**config.mk**
```make
export PLATFORM = ihp-sg13g2
export DESIGN_NAME = gb_oam_dma
export DESIGN_NICKNAME = d
export VERILOG_FILES = /design/src/rtl/gb_pkg.sv /design/src/rtl/gb_oam_dma.sv
export SDC_FILE = /design/constraint.sdc
export NUM_CORES = 1
export LEC_CHECK = 0
export BUFFER_PORTS_ARGS = -buffer_cell sg13g2_buf_2
export CORE_MARGIN = 25
export CORE_UTILIZATION = 29
export CTS_CLUSTER_SIZE = 7
export DETAILED_ROUTE_END_ITERATION = 10
export PLACE_DENSITY = 0.5
export SYNTH_ARGS = -nofsm -noshare
export SYNTH_HDL_FRONTEND = slang
export SYNTH_SLANG_ARGS = --single-unit
```
**constraint.sdc**
```tcl
create_clock -name clk -period 3 [get_ports clk]
set_input_delay 0.15 -clock clk [delete_from_list [all_inputs] [get_ports clk]]
set_output_delay 0.15 -clock clk [all_outputs]
set_load 0.02 [all_outputs]
```
**src/rtl/gb_pkg.sv**
```systemverilog
// rtl/gb_pkg.sv - shared Game Boy memory-system constants and OAM DMA state type
package gb_pkg;

  localparam logic [15:0] OAM_DMA_REG_ADR = 16'hFF46;
  localparam int          OAM_SIZE        = 160;
  localparam logic [15:0] HRAM_FIRST      = 16'hFF80;
  localparam logic [15:0] HRAM_LAST       = 16'hFFFE;

  typedef enum logic [1:0] {
    IDLE,
    START,
    XFER
  } oam_dma_state_t;

endpackage

```
**src/rtl/gb_oam_dma.sv**
```systemverilog
// rtl/gb_oam_dma.sv - OAM DMA controller: FF46 write copies {src,00}..{src,9F} into OAM
//
// Ports:
//   clk, n_reset          gbclk and asynchronous active-low reset
//   cpu_adr/cpu_dout/cpu_write   CPU bus; a write to FF46 starts (or restarts) a copy
//   reg_dout              FF46 readback (raw source page)
//   dma_adr/dma_read/dma_din     source read port towards the DMA-side decoder
//   oam_adr/oam_dout/oam_write   OAM write port, muxed in while active
//   active                transfer in progress
//   cpu_block             CPU access outside HRAM must be ignored (reads return FF)
//
// Build option: OAM_DMA_ECHO_FOLD_EN folds source pages E0..FF onto WRAM echo C0..DF.
module gb_oam_dma
  import gb_pkg::*;
#(
  parameter int CYCLES_PER_BYTE = 4,
  parameter int START_DELAY     = 4
) (
  input  logic        clk,
  input  logic        n_reset,
  input  logic [15:0] cpu_adr,
  input  logic [7:0]  cpu_dout,
  input  logic        cpu_write,
  output logic [7:0]  reg_dout,
  output logic [15:0] dma_adr,
  output logic        dma_read,
  input  logic [7:0]  dma_din,
  output logic [7:0]  oam_adr,
  output logic [7:0]  oam_dout,
  output logic        oam_write,
  output logic        active,
  output logic        cpu_block
);

  localparam logic [3:0] PH_LAST    = 4'(CYCLES_PER_BYTE - 1);
  localparam logic [3:0] PH_LATCH   = 4'(CYCLES_PER_BYTE - 2);
  localparam logic [3:0] DELAY_INIT = 4'(START_DELAY - 1);
  localparam logic [7:0] BYTE_LAST  = 8'(OAM_SIZE - 1);

  oam_dma_state_t state, state_nxt;
  logic [7:0] src;
  logic [7:0] src_eff;
  logic [7:0] data_q;
  logic [7:0] byte_cnt;
  logic [3:0] phase;
  logic [3:0] delay_cnt;
  logic       reg_hit;
  logic       in_hram;

  // The register hit is decoded independently of cpu_block, so FF46 writes
  // always land even while a transfer holds the bus.
  assign reg_hit  = cpu_write && (cpu_adr == OAM_DMA_REG_ADR);
  assign reg_dout = src;

`ifdef OAM_DMA_ECHO_FOLD_EN
  assign src_eff = (src >= 8'hE0) ? (src - 8'h20) : src;
`else
  assign src_eff = src;
`endif

  assign active    = (state != IDLE);
  assign in_hram   = (cpu_adr >= HRAM_FIRST) && (cpu_adr <= HRAM_LAST);
  assign cpu_block = active && !in_hram;

  always_ff @(posedge clk or negedge n_reset) begin
    if (!n_reset) begin
      state <= IDLE;
    end else begin
      state <= state_nxt;
    end
  end

  // Next state and the bus strobes. The last phase of each byte is the write
  // phase; all earlier phases hold the source read.
  always_comb begin
    state_nxt = state;
    dma_read  = 1'b0;
    dma_adr   = 16'h0000;
    oam_write = 1'b0;
    oam_adr   = 8'h00;
    oam_dout  = 8'h00;
    case (state)
      IDLE: begin
        if (reg_hit) state_nxt = START;
      end
      START: begin
        if (reg_hit)               state_nxt = START;
        else if (delay_cnt == 4'd0) state_nxt = XFER;
      end
      XFER: begin
        if (phase != PH_LAST) begin
          dma_read = 1'b1;
          dma_adr  = {src_eff, byte_cnt};
        end else begin
          oam_write = 1'b1;
          oam_adr   = byte_cnt;
          oam_dout  = data_q;
          if (byte_cnt == BYTE_LAST) state_nxt = IDLE;
        end
        // A restart still lets the current write-phase strobe through.
        if (reg_hit) state_nxt = START;
      end
      default: state_nxt = IDLE;
    endcase
  end

  always_ff @(posedge clk or negedge n_reset) begin
    if (!n_reset) begin
      src       <= 8'hFF;
      data_q    <= 8'h00;
      byte_cnt  <= 8'h00;
      phase     <= 4'd0;
      delay_cnt <= 4'd0;
    end else begin
      if (reg_hit) begin
        src       <= cpu_dout;
        delay_cnt <= DELAY_INIT;
        phase     <= 4'd0;
        byte_cnt  <= 8'h00;
      end else begin
        case (state)
          START: begin
            if (delay_cnt != 4'd0) begin
              delay_cnt <= delay_cnt - 4'd1;
            end else begin
              phase    <= 4'd0;
              byte_cnt <= 8'h00;
            end
          end
          XFER: begin
            if (phase == PH_LATCH) data_q <= dma_din;
            if (phase == PH_LAST) begin
              phase <= 4'd0;
              // Wrap to 0 on the last byte so the index never exceeds 159.
              byte_cnt <= (byte_cnt == BYTE_LAST) ? 8'h00 : byte_cnt + 8'h01;
            end else begin
              phase <= phase + 4'd1;
            end
          end
          default: ;
        endcase
      end
    end
  end

endmodule

```
Word level (Yosys, flattened, before mapping). Cells that the tools add are included.

Flip-flop bits (word level): 34. Input port bits: 35. Output and inout port bits: 44. Logic and storage cells: 70.

Add/sub/neg operators: 3. Magnitude comparators: 2. Equal/unequal tests: 13. Muxes and demuxes: 29. Bitwise logic cells: 1. Reduce and logical (&&, ||, !) cells: 16.

Operators with widths (count): two-way mux 8 bit (8); two-way mux 16 bit (2); two-way mux 4 bit (6); equality test 16 bit (second input constant) (1); >= comparator 16 bit (second input constant) (1); <= comparator 16 bit (second input constant) (1); case mux 8 bit (2 select lines) (1); inequality test 3 bit (second input constant) (5); two-way mux 2 bit (6); adder 8 x 1 -> 8 bit (second input constant) (1); equality test 4 x 2 -> 1 bit (second input constant) (2); equality test 8 bit (second input constant) (1); case mux 4 bit (2 select lines) (1); case mux 2 bit (3 select lines) (1); AND reduction 3 bit (2); nonzero test 2 bit (3); adder 4 x 1 -> 4 bit (second input constant) (1); zero test 4 bit (1); two-way mux 1 bit (4); inequality test 4 x 2 -> 1 bit (second input constant) (1); AND reduction 2 bit (2); AND reduction 4 bit (1); nonzero test 4 bit (1); subtractor 4 x 1 -> 4 bit (second input constant) (1); 8 further kinds (10).

Depth between registers and ports, before layout. Gate-level depths: netlist of run 1.

Depth after elaboration: 5. Mapped depth: 6.

Least setup slack after synthesis of run 1. No wires, ideal clock.

Path kind: flip-flop to output port. Start point: register state[0]. End point: output oam_adr[1]. Data arrival time: 1.033 ns. Slack: 1.817 ns. Stages on the path, launching flop included: 5. Path buffers: 1. Path through: dfrbpq_1 > nand2b_2 > nor4_2 > buf_1 > and2_1.

Cells in the longest elaborated chain, start to end: 2.

RTL lines: start: declaration (line gb_oam_dma.sv:40) `oam_dma_state_t state, state_nxt;`; start signal: assignment (line gb_oam_dma.sv:69) `state <= state_nxt;`; equality test 2 bit (line gb_oam_dma.sv:82) `case (state)`; two-way mux 8 bit (line gb_oam_dma.sv:82); end: declaration (line gb_oam_dma.sv:28) `output logic [7:0] oam_adr,`.

Every way passes these cells.

Worst setup path in the final report of run 1.
Start point: register state[0]. End point: output oam_adr[2].

Same word-level chain as after synthesis.

==> results of run 1 <==
==> power by group through the flow <==
stage,combinational [W],clock [W],sequential (W)
floorplan,0.000183,0,0.000801
CTS,0.000277,0.000237,0.000816
global placement,0.000275,0,0.000823
finish,0.000270,0.000227,0.000815
global route,0.000300,0.000257,0.000828
detailed placement,0.000276,0,0.000823
==> Yosys cell counts (2+ instances only) <==
cell      count
buf_1         5
nand3b_1      4
nand2b_1      4
mux2_1        9
inv_1        12
nand3_1       5
and2_1       25
nor3_1        5
o21ai_1       8
xnor2_1       2
nor4_1        3
nand4_1       3
nor2_1       37
nand2_1       8
a21oi_1      23
nor2b_1       4
a21o_1        2
dfrbpq_1     34
nor2_2        2
or4_1         3
==> per-stage QoR <==
stage	cell area (um2)	std cells
global placement	4050	292
CTS	4210	307
floorplan	3290	207
finish	4210	307
global route	4210	307
detailed placement	4050	292
==> state kept, by name, indices dropped and copies added, names as in the netlist <==
signal     cells
byte_cnt       8
data_q         8
delay_cnt      4
phase          4
reg_dout       8
state          2
==> final timing paths <==
kind / end / slack [ns] / depth (start not counted)
min reg2reg: delay_cnt[3]$_DFFE_PN0P_ / 0.30 / 2
max reg2reg: data_q[2]$_DFFE_PN0P_ / 1.70 / 5
min: reg_dout[7]$_DFFE_PN1P_ / 0.05 / 2
max in group asynchronous: phase[0]$_DFFE_PN0P_ / 2.34 / 3
min in group asynchronous: byte_cnt[4]$_DFFE_PN0P_ / 0.16 / 1
max: oam_adr[2] / 1.35 / 6
==> metal layers <==
layer | vias up | share of wire, % | routed length (um) | track usage, %
Metal1 | 921 | - | - | -
Metal2 | 715 | 57 | 4600 | 12.3
Metal3 | 20 | 42 | 3340 | 6.77
Metal4 | 0 | 1.2 | 99 | 0
Metal5 | - | 0 | 0 | 0
==> area by class of cell <==
cell class	count	area [um2]	share of cell area [%]
Clock buffer	9	131	3.10
Clock inverter	6	32.7	0.775
Inverter	12	65.3	1.55
Multi-Input combinational cell	156	1520	36.2
Sequential cell	34	1670	39.5
Timing Repair Buffer	90	795	18.9
==> critical path, stage by stage, from the launching register on <==
cell      delay, ns
dfrbpq_1       0.23
nand2b_2       0.20
nor4_2         0.25
buf_1          0.20
buf_1          0.17
and2_1         0.12
buf_2          0.10
==> cell families after synthesis <==
| group | count (synthesis) | share of synthesized area [%] |
|---|---|---|
| compound gates | 35 | 10.1 |
| flops | 34 | 50.6 |
| buf+inv | 17 | 3.09 |
| mux | 9 | 4.96 |
| xor+xnor | 2 | 0.882 |
| simple gates | 110 | 30.4 |
==> cells in the final DEF, fill, tap and decap left out, drive strengths merged <==
master / Yosys / routed
buf: 5 / 99
a21oi: 23 / 23
nor2: 39 / 39
or4: 3 / 3
nor2b: 5 / 5
or2: 1 / 1
nand4: 3 / 3
or3: 1 / 1
nor3: 6 / 6
nand3b: 4 / 4
dfrbpq: 34 / 34
nor4: 4 / 4
and2: 25 / 25
nand2: 8 / 8
o21ai: 8 / 8
nand2b: 5 / 5
xnor2: 2 / 2
nand3: 5 / 5
and4: 1 / 1
mux2: 9 / 9
inv: 12 / 18
a221oi: 1 / 1
a22oi: 1 / 1
a21o: 2 / 2
==> results.json, run 1 <==
{
  "port_buffers": 78,
  "clock_latency_ns": 0.23,
  "yosysSeqAreaShare_pct": 50.6,
  "die_h_um": 157,
  "synthCells": 207,
  "synthesis.area_mm2": 0.00329,
  "power_w": 0.00131,
  "setup-tns-final_ns": 0,
  "synth_area_leaders": "dfrbpq_1 (51%), nor2_1 (8.2%), and2_1 (6.9%)",
  "cp.arrival_ns": 1.50,
  "nWellTaps": 0,
  "n_antenna_cell": 0,
  "row_count": 27,
  "power_frac_seq_pct": 62.1,
  "cts-root-buf": "buf_4",
  "slew_headroom_pct": 89.9,
  "hold_viol": 0,
  "cts.repair.resized": 0,
  "min-delay-start": "cpu_dout[7]",
  "cts_max_level": 3,
  "fin_crit_sh_pct": 54.9,
  "design.core.area_mm2": 0.0108,
  "grt_usage_pct": 4.60,
  "detail-route-antenna-nets": 0,
  "overflow": 0,
  "postLayoutCoreUtil_pct": 38.9,
  "worstSetupPathType": "reg2out",
  "cts-buffers-inserted": 9,
  "clock_power_share_pct": 17.3,
  "syn_to_final_growth_pct": 28.0,
  "ys_warn_count": 1,
  "cts-hold-fix-buffers": 0,
  "setup_ws_ns": 1.35,
  "layout-drive-gt1-share_pct": 30.3,
  "nets": 338,
  "ys.flop_type": "dfrbpq_1",
  "p_leak_nw": 427,
  "cap_violations": 0,
  "setup_viol": 0,
  "drt_first_iter_violations": 69,
  "avgSynthCellArea_um2": 15.9,
  "start_kind": "flip-flop",
  "cellPowerDensity_mw_per_mm2": 312,
  "grt_max_degree": 9,
  "clock_sinks": 34,
  "place_congestion": 0.541,
  "grt_setup_unrepaired": "no",
  "worstMarginPinSlew_ns": 0.253,
  "yosysTopAreaCell": "dfrbpq_1",
  "fill_cells": 723,
  "vias": 1656,
  "synth_seq_cells": 34,
  "start_util_pct": 30.4,
  "antenna_found_initial": 0,
  "grt_pass1_vias": 1726,
  "cts_tree": "done",
  "clkTransAtPathRegs_ns": 0.04,
  "synth_cell_type_count": 29,
  "crit_fanout": 8,
  "maxClockFrequency_ghz": 0.607,
  "grt_pass1_wl_um": 12000,
  "crit_path_end_kind": "primary output",
  "fp.dieW_um": 157,
  "io_pins": 79,
  "synth_nets": 242,
  "required_ns": 2.85,
  "skew_ns": 0.00462,
  "min_path_type": "in2reg",
  "finalWirelength_um": 8050,
  "pwr-share-comb_pct": 20.5,
  "avgViaCountPerCell": 5.39,
  "drc": 0,
  "startpoint": "state[0]$_DFFE_PN0P_",
  "period_needed_ns": 1.65,
  "ir_drop_uv": 2650,
  "pre_cts_ws_ns": 1.58,
  "switching_share_pct": 23.3,
  "clock_path_buffers": 2,
  "drv_slew": 0,
  "drv_fanout": 0,
  "r2r-start": "state[0]$_DFFE_PN0P_",
  "p_int_w": 0.00101,
  "cts_setup_buffers": 0,
  "yosys.area.top_type_share_pct": 50.6,
  "status": "finished clean",
  "p_switching_w": 0.000306,
  "hold_slack_ns": 0.0542,
  "die_area_mm2": 0.0245,
  "hpwl_um": 6500,
  "wl_per_cell_um": 26.2,
  "firstDrtPassIters": 4
}
Note: power is estimated with default switching activity, not from simulation.
==> run 2, diff against run 1 <==
==> constraint.sdc (replaced) <==
create_clock -name clk -period 1.6 [get_ports clk]
set_input_delay 0.08 -clock clk [delete_from_list [all_inputs] [get_ports clk]]
set_output_delay 0.08 -clock clk [all_outputs]
set_load 0.02 [all_outputs]
==> run 2 against run 1 <==
Sequential power up 88%. Combinational power rose by 94%. Clock skew increased by 0.0021 ns. Sequential share of layout area fell by 1.8 points. Power up 89%. Flip-flop and latch count is the same. Via count up 5.1%. Clock-buffer cell count did not move.
==> results.json, run 2 (synthesis results as in run 1) <==
{
  "start_util_pct": 30.4,
  "crit_fanout": 8,
  "firstDrtPassIters": 4,
  "drv_slew": 0,
  "die_h_um": 157,
  "r2r-start": "state[0]$_DFFE_PN0P_",
  "drt_first_iter_violations": 56,
  "nets": 356,
  "io_pins": 79,
  "place_congestion": 0.542,
  "worstSetupPathType": "reg2out",
  "clkTransAtPathRegs_ns": 0.05,
  "cap_violations": 0,
  "cts_max_level": 3,
  "crit_top_cell": "buf_2",
  "grt_usage_pct": 4.55,
  "detail-route-antenna-nets": 0,
  "setup-tns-final_ns": 0,
  "die_area_mm2": 0.0245,
  "fin_crit_sh_pct": 87.1,
  "design_area_mm2": 0.00442,
  "layout_common_cells": "buf_2 (79), nor2_1 (37), dfrbpq_1 (34), and2_1 (25), a21oi_1 (23)",
  "p_leak_nw": 417,
  "whs_path_depth": 2,
  "hpwl_um": 6570,
  "grt_max_degree": 9,
  "required_ns": 1.52,
  "n_antenna_cell": 0,
  "design.core.area_mm2": 0.0108,
  "power_frac_seq_pct": 61.6,
  "p_int_w": 0.00190,
  "port_buffers": 78,
  "final_common_cell": "buf_2",
  "wl_per_cell_um": 25.0,
  "switching_share_pct": 23.3,
  "grt_setup_unrepaired": "no",
  "nWellTaps": 0,
  "clock_power_share_pct": 17.3,
  "hold_viol": 0,
  "pwr-share-comb_pct": 21.1,
  "cellPowerDensity_mw_per_mm2": 561,
  "layout-drive-gt1-share_pct": 28.9,
  "clock_path_buffers": 2,
  "grt_pass1_vias": 1857,
  "min-delay-start": "dma_din[5]",
  "cts_tree": "done",
  "row_count": 27,
  "slew_headroom_pct": 90.3,
  "clock_latency_ns": 0.23,
  "avgViaCountPerCell": 5.36,
  "setup_ws_ns": 0.207,
  "rrSetupSlack_ns": 0.31,
  "cts-root-buf": "buf_4",
  "start_kind": "flip-flop",
  "holdPathEnd": "data_q[5]$_DFFE_PN0P_",
  "drc": 0,
  "pre_cts_ws_ns": 0.203,
  "cp.arrival_ns": 1.31,
  "clock_sinks": 34,
  "vias": 1741,
  "grt_pass1_wl_um": 12000,
  "cts.repair.resized": 0,
  "worstMarginPinSlew_ns": 0.243,
  "syn_to_final_growth_pct": 34.2,
  "skew_ns": 0.00669,
  "maxClockFrequency_ghz": 0.718,
  "dpl-instance-area_mm2": 0.00409,
  "ir_drop_uv": 3280,
  "r2r-end": "data_q[7]$_DFFE_PN0P_",
  "setup_viol": 0,
  "path_cells": "nand2b_2 -> nor4_2 -> buf_2 -> buf_1 -> and2_1 -> buf_2",
  "antenna_found_initial": 0,
  "cts-buffers-inserted": 9,
  "drv_fanout": 0,
  "finalWirelength_um": 8120,
  "crit_path_end_kind": "primary output",
  "max_stage_delay_ns": 0.23,
  "status": "finished clean",
  "period_needed_ns": 1.39,
  "fp.dieW_um": 157,
  "cp_slowest_cell": "dfrbpq_1",
  "p_switching_w": 0.000578,
  "overflow": 0,
  "min_path_type": "in2reg",
  "reg2reg_depth": 5
}
[run 2: worst max path at each step]
stage,startpoint,endpoint,slack [ns]
detailed placement,state[0]$_DFFE_PN0P_,byte_cnt[5]$_DFFE_PN0P_,0.20
floorplan,state[0]$_DFFE_PN0P_,byte_cnt[5]$_DFFE_PN0P_,0.44
global placement,state[0]$_DFFE_PN0P_,byte_cnt[5]$_DFFE_PN0P_,0.30
finish,state[0]$_DFFE_PN0P_,oam_adr[3],0.21
global route,state[0]$_DFFE_PN0P_,oam_adr[5],0.08
CTS,state[0]$_DFFE_PN0P_,oam_adr[3],0.03
[run 2: layout make-up]
class                           instances  area (um2)
Clock inverter                          6        32.7
Fill cell                             718        6410
Sequential cell                        34        1670
Clock buffer                            9         131
Inverter                               12        65.3
Multi-Input combinational cell        156        1520
Timing Repair Buffer                  108        1000
[run 2: power groups by stage]
stage | registers, W | clock network [W] | logic, W
final | 0.00153 | 0.000428 | 0.000524
after global routing | 0.00155 | 0.000483 | 0.000581
after CTS | 0.00153 | 0.000440 | 0.000529
after detailed placement | 0.00154 | 0 | 0.000513
after global placement | 0.00154 | 0 | 0.000513
after floorplan | 0.00150 | 0 | 0.000342
[run 2: worst max-delay path: cells and delay by family, from the launching register on]
family | cells | cell delay (ns)
buf+inv | 3 | 0.42
simple gates | 3 | 0.44
flops | 1 | 0.23
[run 2: repair_timing]
| action | CTS | global route |
|---|---|---|
| endpoints found under the setup margin | 0 | 13 |
| setup buffers | 0 | 4 |
| hold buffers | 8 | 0 |
| endpoints found under the hold margin | 8 | 0 |
[run 2: routing by layer]
| metal | vias up | global-route usage [%] | wire length [um] |
|---|---|---|---|
| Metal3 | 13 | 7.17 | 3400 |
| Metal4 | 0 | 0 | 46 |
| Metal2 | 769 | 11.5 | 4680 |
| Metal1 | 959 | - | - |
| Metal5 | - | 0 | 0 |
[run 2: through the flow]
stage | utilization, % | hold WS (ns) | power (W) | std cells
6_report | 40.8 | 0.0418 | 0.00248 | 325
5_1_grt | 40.8 | 0.0173 | 0.00262 | 325
4_1_cts | 40.5 | 0.0354 | 0.00250 | 321
3_5_place_dp | 37.8 | 0.214 | 0.00206 | 298
3_3_place_gp | 37.8 | 0.215 | 0.00205 | 298
2_1_floorplan | - | 0.152 | 0.00184 | 207
==> run 3, diff against run 2 <==
--- a/config.mk
+++ b/config.mk
@@ -8,6 +8,7 @@
 export BUFFER_PORTS_ARGS = -buffer_cell sg13g2_buf_2
 export CORE_MARGIN = 25
 export CORE_UTILIZATION = 29
+export CTS_BUF_LIST = sg13g2_buf_8
 export CTS_CLUSTER_SIZE = 7
 export DETAILED_ROUTE_END_ITERATION = 10
 export PLACE_DENSITY = 0.5
==> run 3 against run 2 <==
Hold slack got worse by 0.0012 ns. Combinational power decreased by 3%. Clock skew decreased by 0.0028 ns. Power increased by 9.0%. Global-route usage about the same. Die area unchanged. Routed wire length decreased by 1.1%. Final area decreased by 1.8%. Clock-buffer cell count unchanged. Sequential share of layout area increased by 0.69 points.
==> results.json, run 3 (synthesis results as in run 1) <==
{
  "die_area_mm2": 0.0245,
  "wl_per_cell_um": 25.7,
  "avgViaCountPerCell": 5.39,
  "cts_max_level": 3,
  "p_leak_nw": 421,
  "period_needed_ns": 1.45,
  "syn_to_final_growth_pct": 31.8,
  "ir_drop_uv": 3840,
  "drc": 0,
  "drv_slew": 0,
  "start_util_pct": 30.4,
  "grt_pass1_vias": 1811,
  "nets": 344,
  "clkTransAtPathRegs_ns": 0.03,
  "die_h_um": 157,
  "setup-tns-final_ns": 0,
  "cts-root-buf": "buf_8",
  "status": "finished clean",
  "required_ns": 1.52,
  "setup_ws_ns": 0.148,
  "cts.repair.resized": 0,
  "design.core.area_mm2": 0.0108,
  "worstMarginPinSlew_ns": 0.337,
  "r2r-start": "state[0]$_DFFE_PN0P_",
  "vias": 1687,
  "antenna_found_initial": 0,
  "clock_sinks": 34,
  "layout_common_cells": "buf_2 (78), nor2_1 (37), dfrbpq_1 (34), and2_1 (25), a21oi_1 (23)",
  "seq_area_mm2": 0.00167,
  "setup_viol": 0,
  "path_cells": "nand2b_2 -> nor4_2 -> buf_1 -> and2_1 -> buf_2",
  "startpoint": "state[0]$_DFFE_PN0P_",
  "final_common_cell": "buf_2",
  "clock_latency_ns": 0.17,
  "grt_usage_pct": 4.57,
  "fp.dieW_um": 157,
  "multiInputGateArea_mm2": 0.00152,
  "cap_violations": 0,
  "max_stage_delay_ns": 0.33,
  "cp_slowest_cell": "nor4_2",
  "clock_path_buffers": 2,
  "nWellTaps": 0,
  "firstDrtPassIters": 4,
  "min-delay-start": "cpu_dout[6]",
  "cp_num_buf_inv": 2,
  "hpwl_um": 6570,
  "overflow": 0,
  "skew_ns": 0.00387,
  "grt_setup_unrepaired": "no",
  "pre_cts_ws_ns": 0.203,
  "power_w": 0.00270,
  "placed_cells": 298,
  "crit_fanout": 8,
  "port_buffers": 78,
  "cts_tree": "done",
  "design_area_mm2": 0.00434,
  "fill_cells": 724,
  "fin_cells": 313,
  "hold_viol": 0,
  "crit_path_end_kind": "primary output",
  "detail-route-antenna-nets": 0,
  "place_congestion": 0.542,
  "io_pins": 79,
  "n_antenna_cell": 0,
  "start_kind": "flip-flop",
  "cts_setup_buffers": 0,
  "worstSetupPathType": "reg2out",
  "cellPowerDensity_mw_per_mm2": 623,
  "min_path_type": "in2reg",
  "cts-buffers-inserted": 9,
  "finalWirelength_um": 8030,
  "drv_fanout": 0,
  "row_count": 27,
  "path_delay_family": "simple AND/OR/NAND/NOR gates",
  "drt_first_iter_violations": 47,
  "cts-hold-fix-buffers": 0,
  "grt_pass1_wl_um": 12000,
  "fin_crit_sh_pct": 90.8,
  "grt_max_degree": 9,
  "layout-drive-gt1-share_pct": 29.7,
  "slew_headroom_pct": 86.6,
  "maxClockFrequency_ghz": 0.689,
  "cp.arrival_ns": 1.37,
  "dpl-instance-area_mm2": 0.00409
}
run 3: changes by cell type in the layout (fill, tap and decap cells not counted), sizes merged:
cell	previous run	this run
dlygate4sd3	8	0
buf	109	105
run 3: cell type report:
class	count	area share, %
repair buffers	96	19.3
clock buffers	9	4.89
clock inverters	6	0.753
inverters	12	1.51
flip-flops and latches	34	38.4
multi-input cells	156	35.1
run 3: worst paths after layout:
path                                             to  slack, ns  depth (start not counted)
max in group asynchronous   byte_cnt[2]$_DFFE_PN0P_       1.15                          2
hold reg to reg            delay_cnt[3]$_DFFE_PN0P_       0.30                          2
min in group asynchronous     data_q[5]$_DFFE_PN0P_       0.15                          1
setup / recovery                         oam_adr[3]       0.15                          5
setup reg to reg            byte_cnt[5]$_DFFE_PN0P_       0.22                          5
hold / removal              reg_dout[6]$_DFFE_PN1P_       0.04                          2
run 3: routing by layer:
metal	part of all wire, %	GRT usage, %	wire (um)
Metal2	57	11.7	4570
Metal3	42	7.11	3370
Metal4	1.2	0	97
Metal5	0	0	0
run 3: where the power goes:
part | internal [W] | switching [W]
Combinational | 0.000260 | 0.000246
Clock | 0.000423 | 0.000244
Sequential | 0.00141 | 0.000116
run 3: stage by stage:
stage | hold WS [ns] | util (%)
finish | 0.0406 | 40.1
detailed placement | 0.214 | 37.8
CTS | 0.0299 | 40.1
floorplan | 0.152 | -
global placement | 0.215 | 37.8
global route | 0.0235 | 40.1
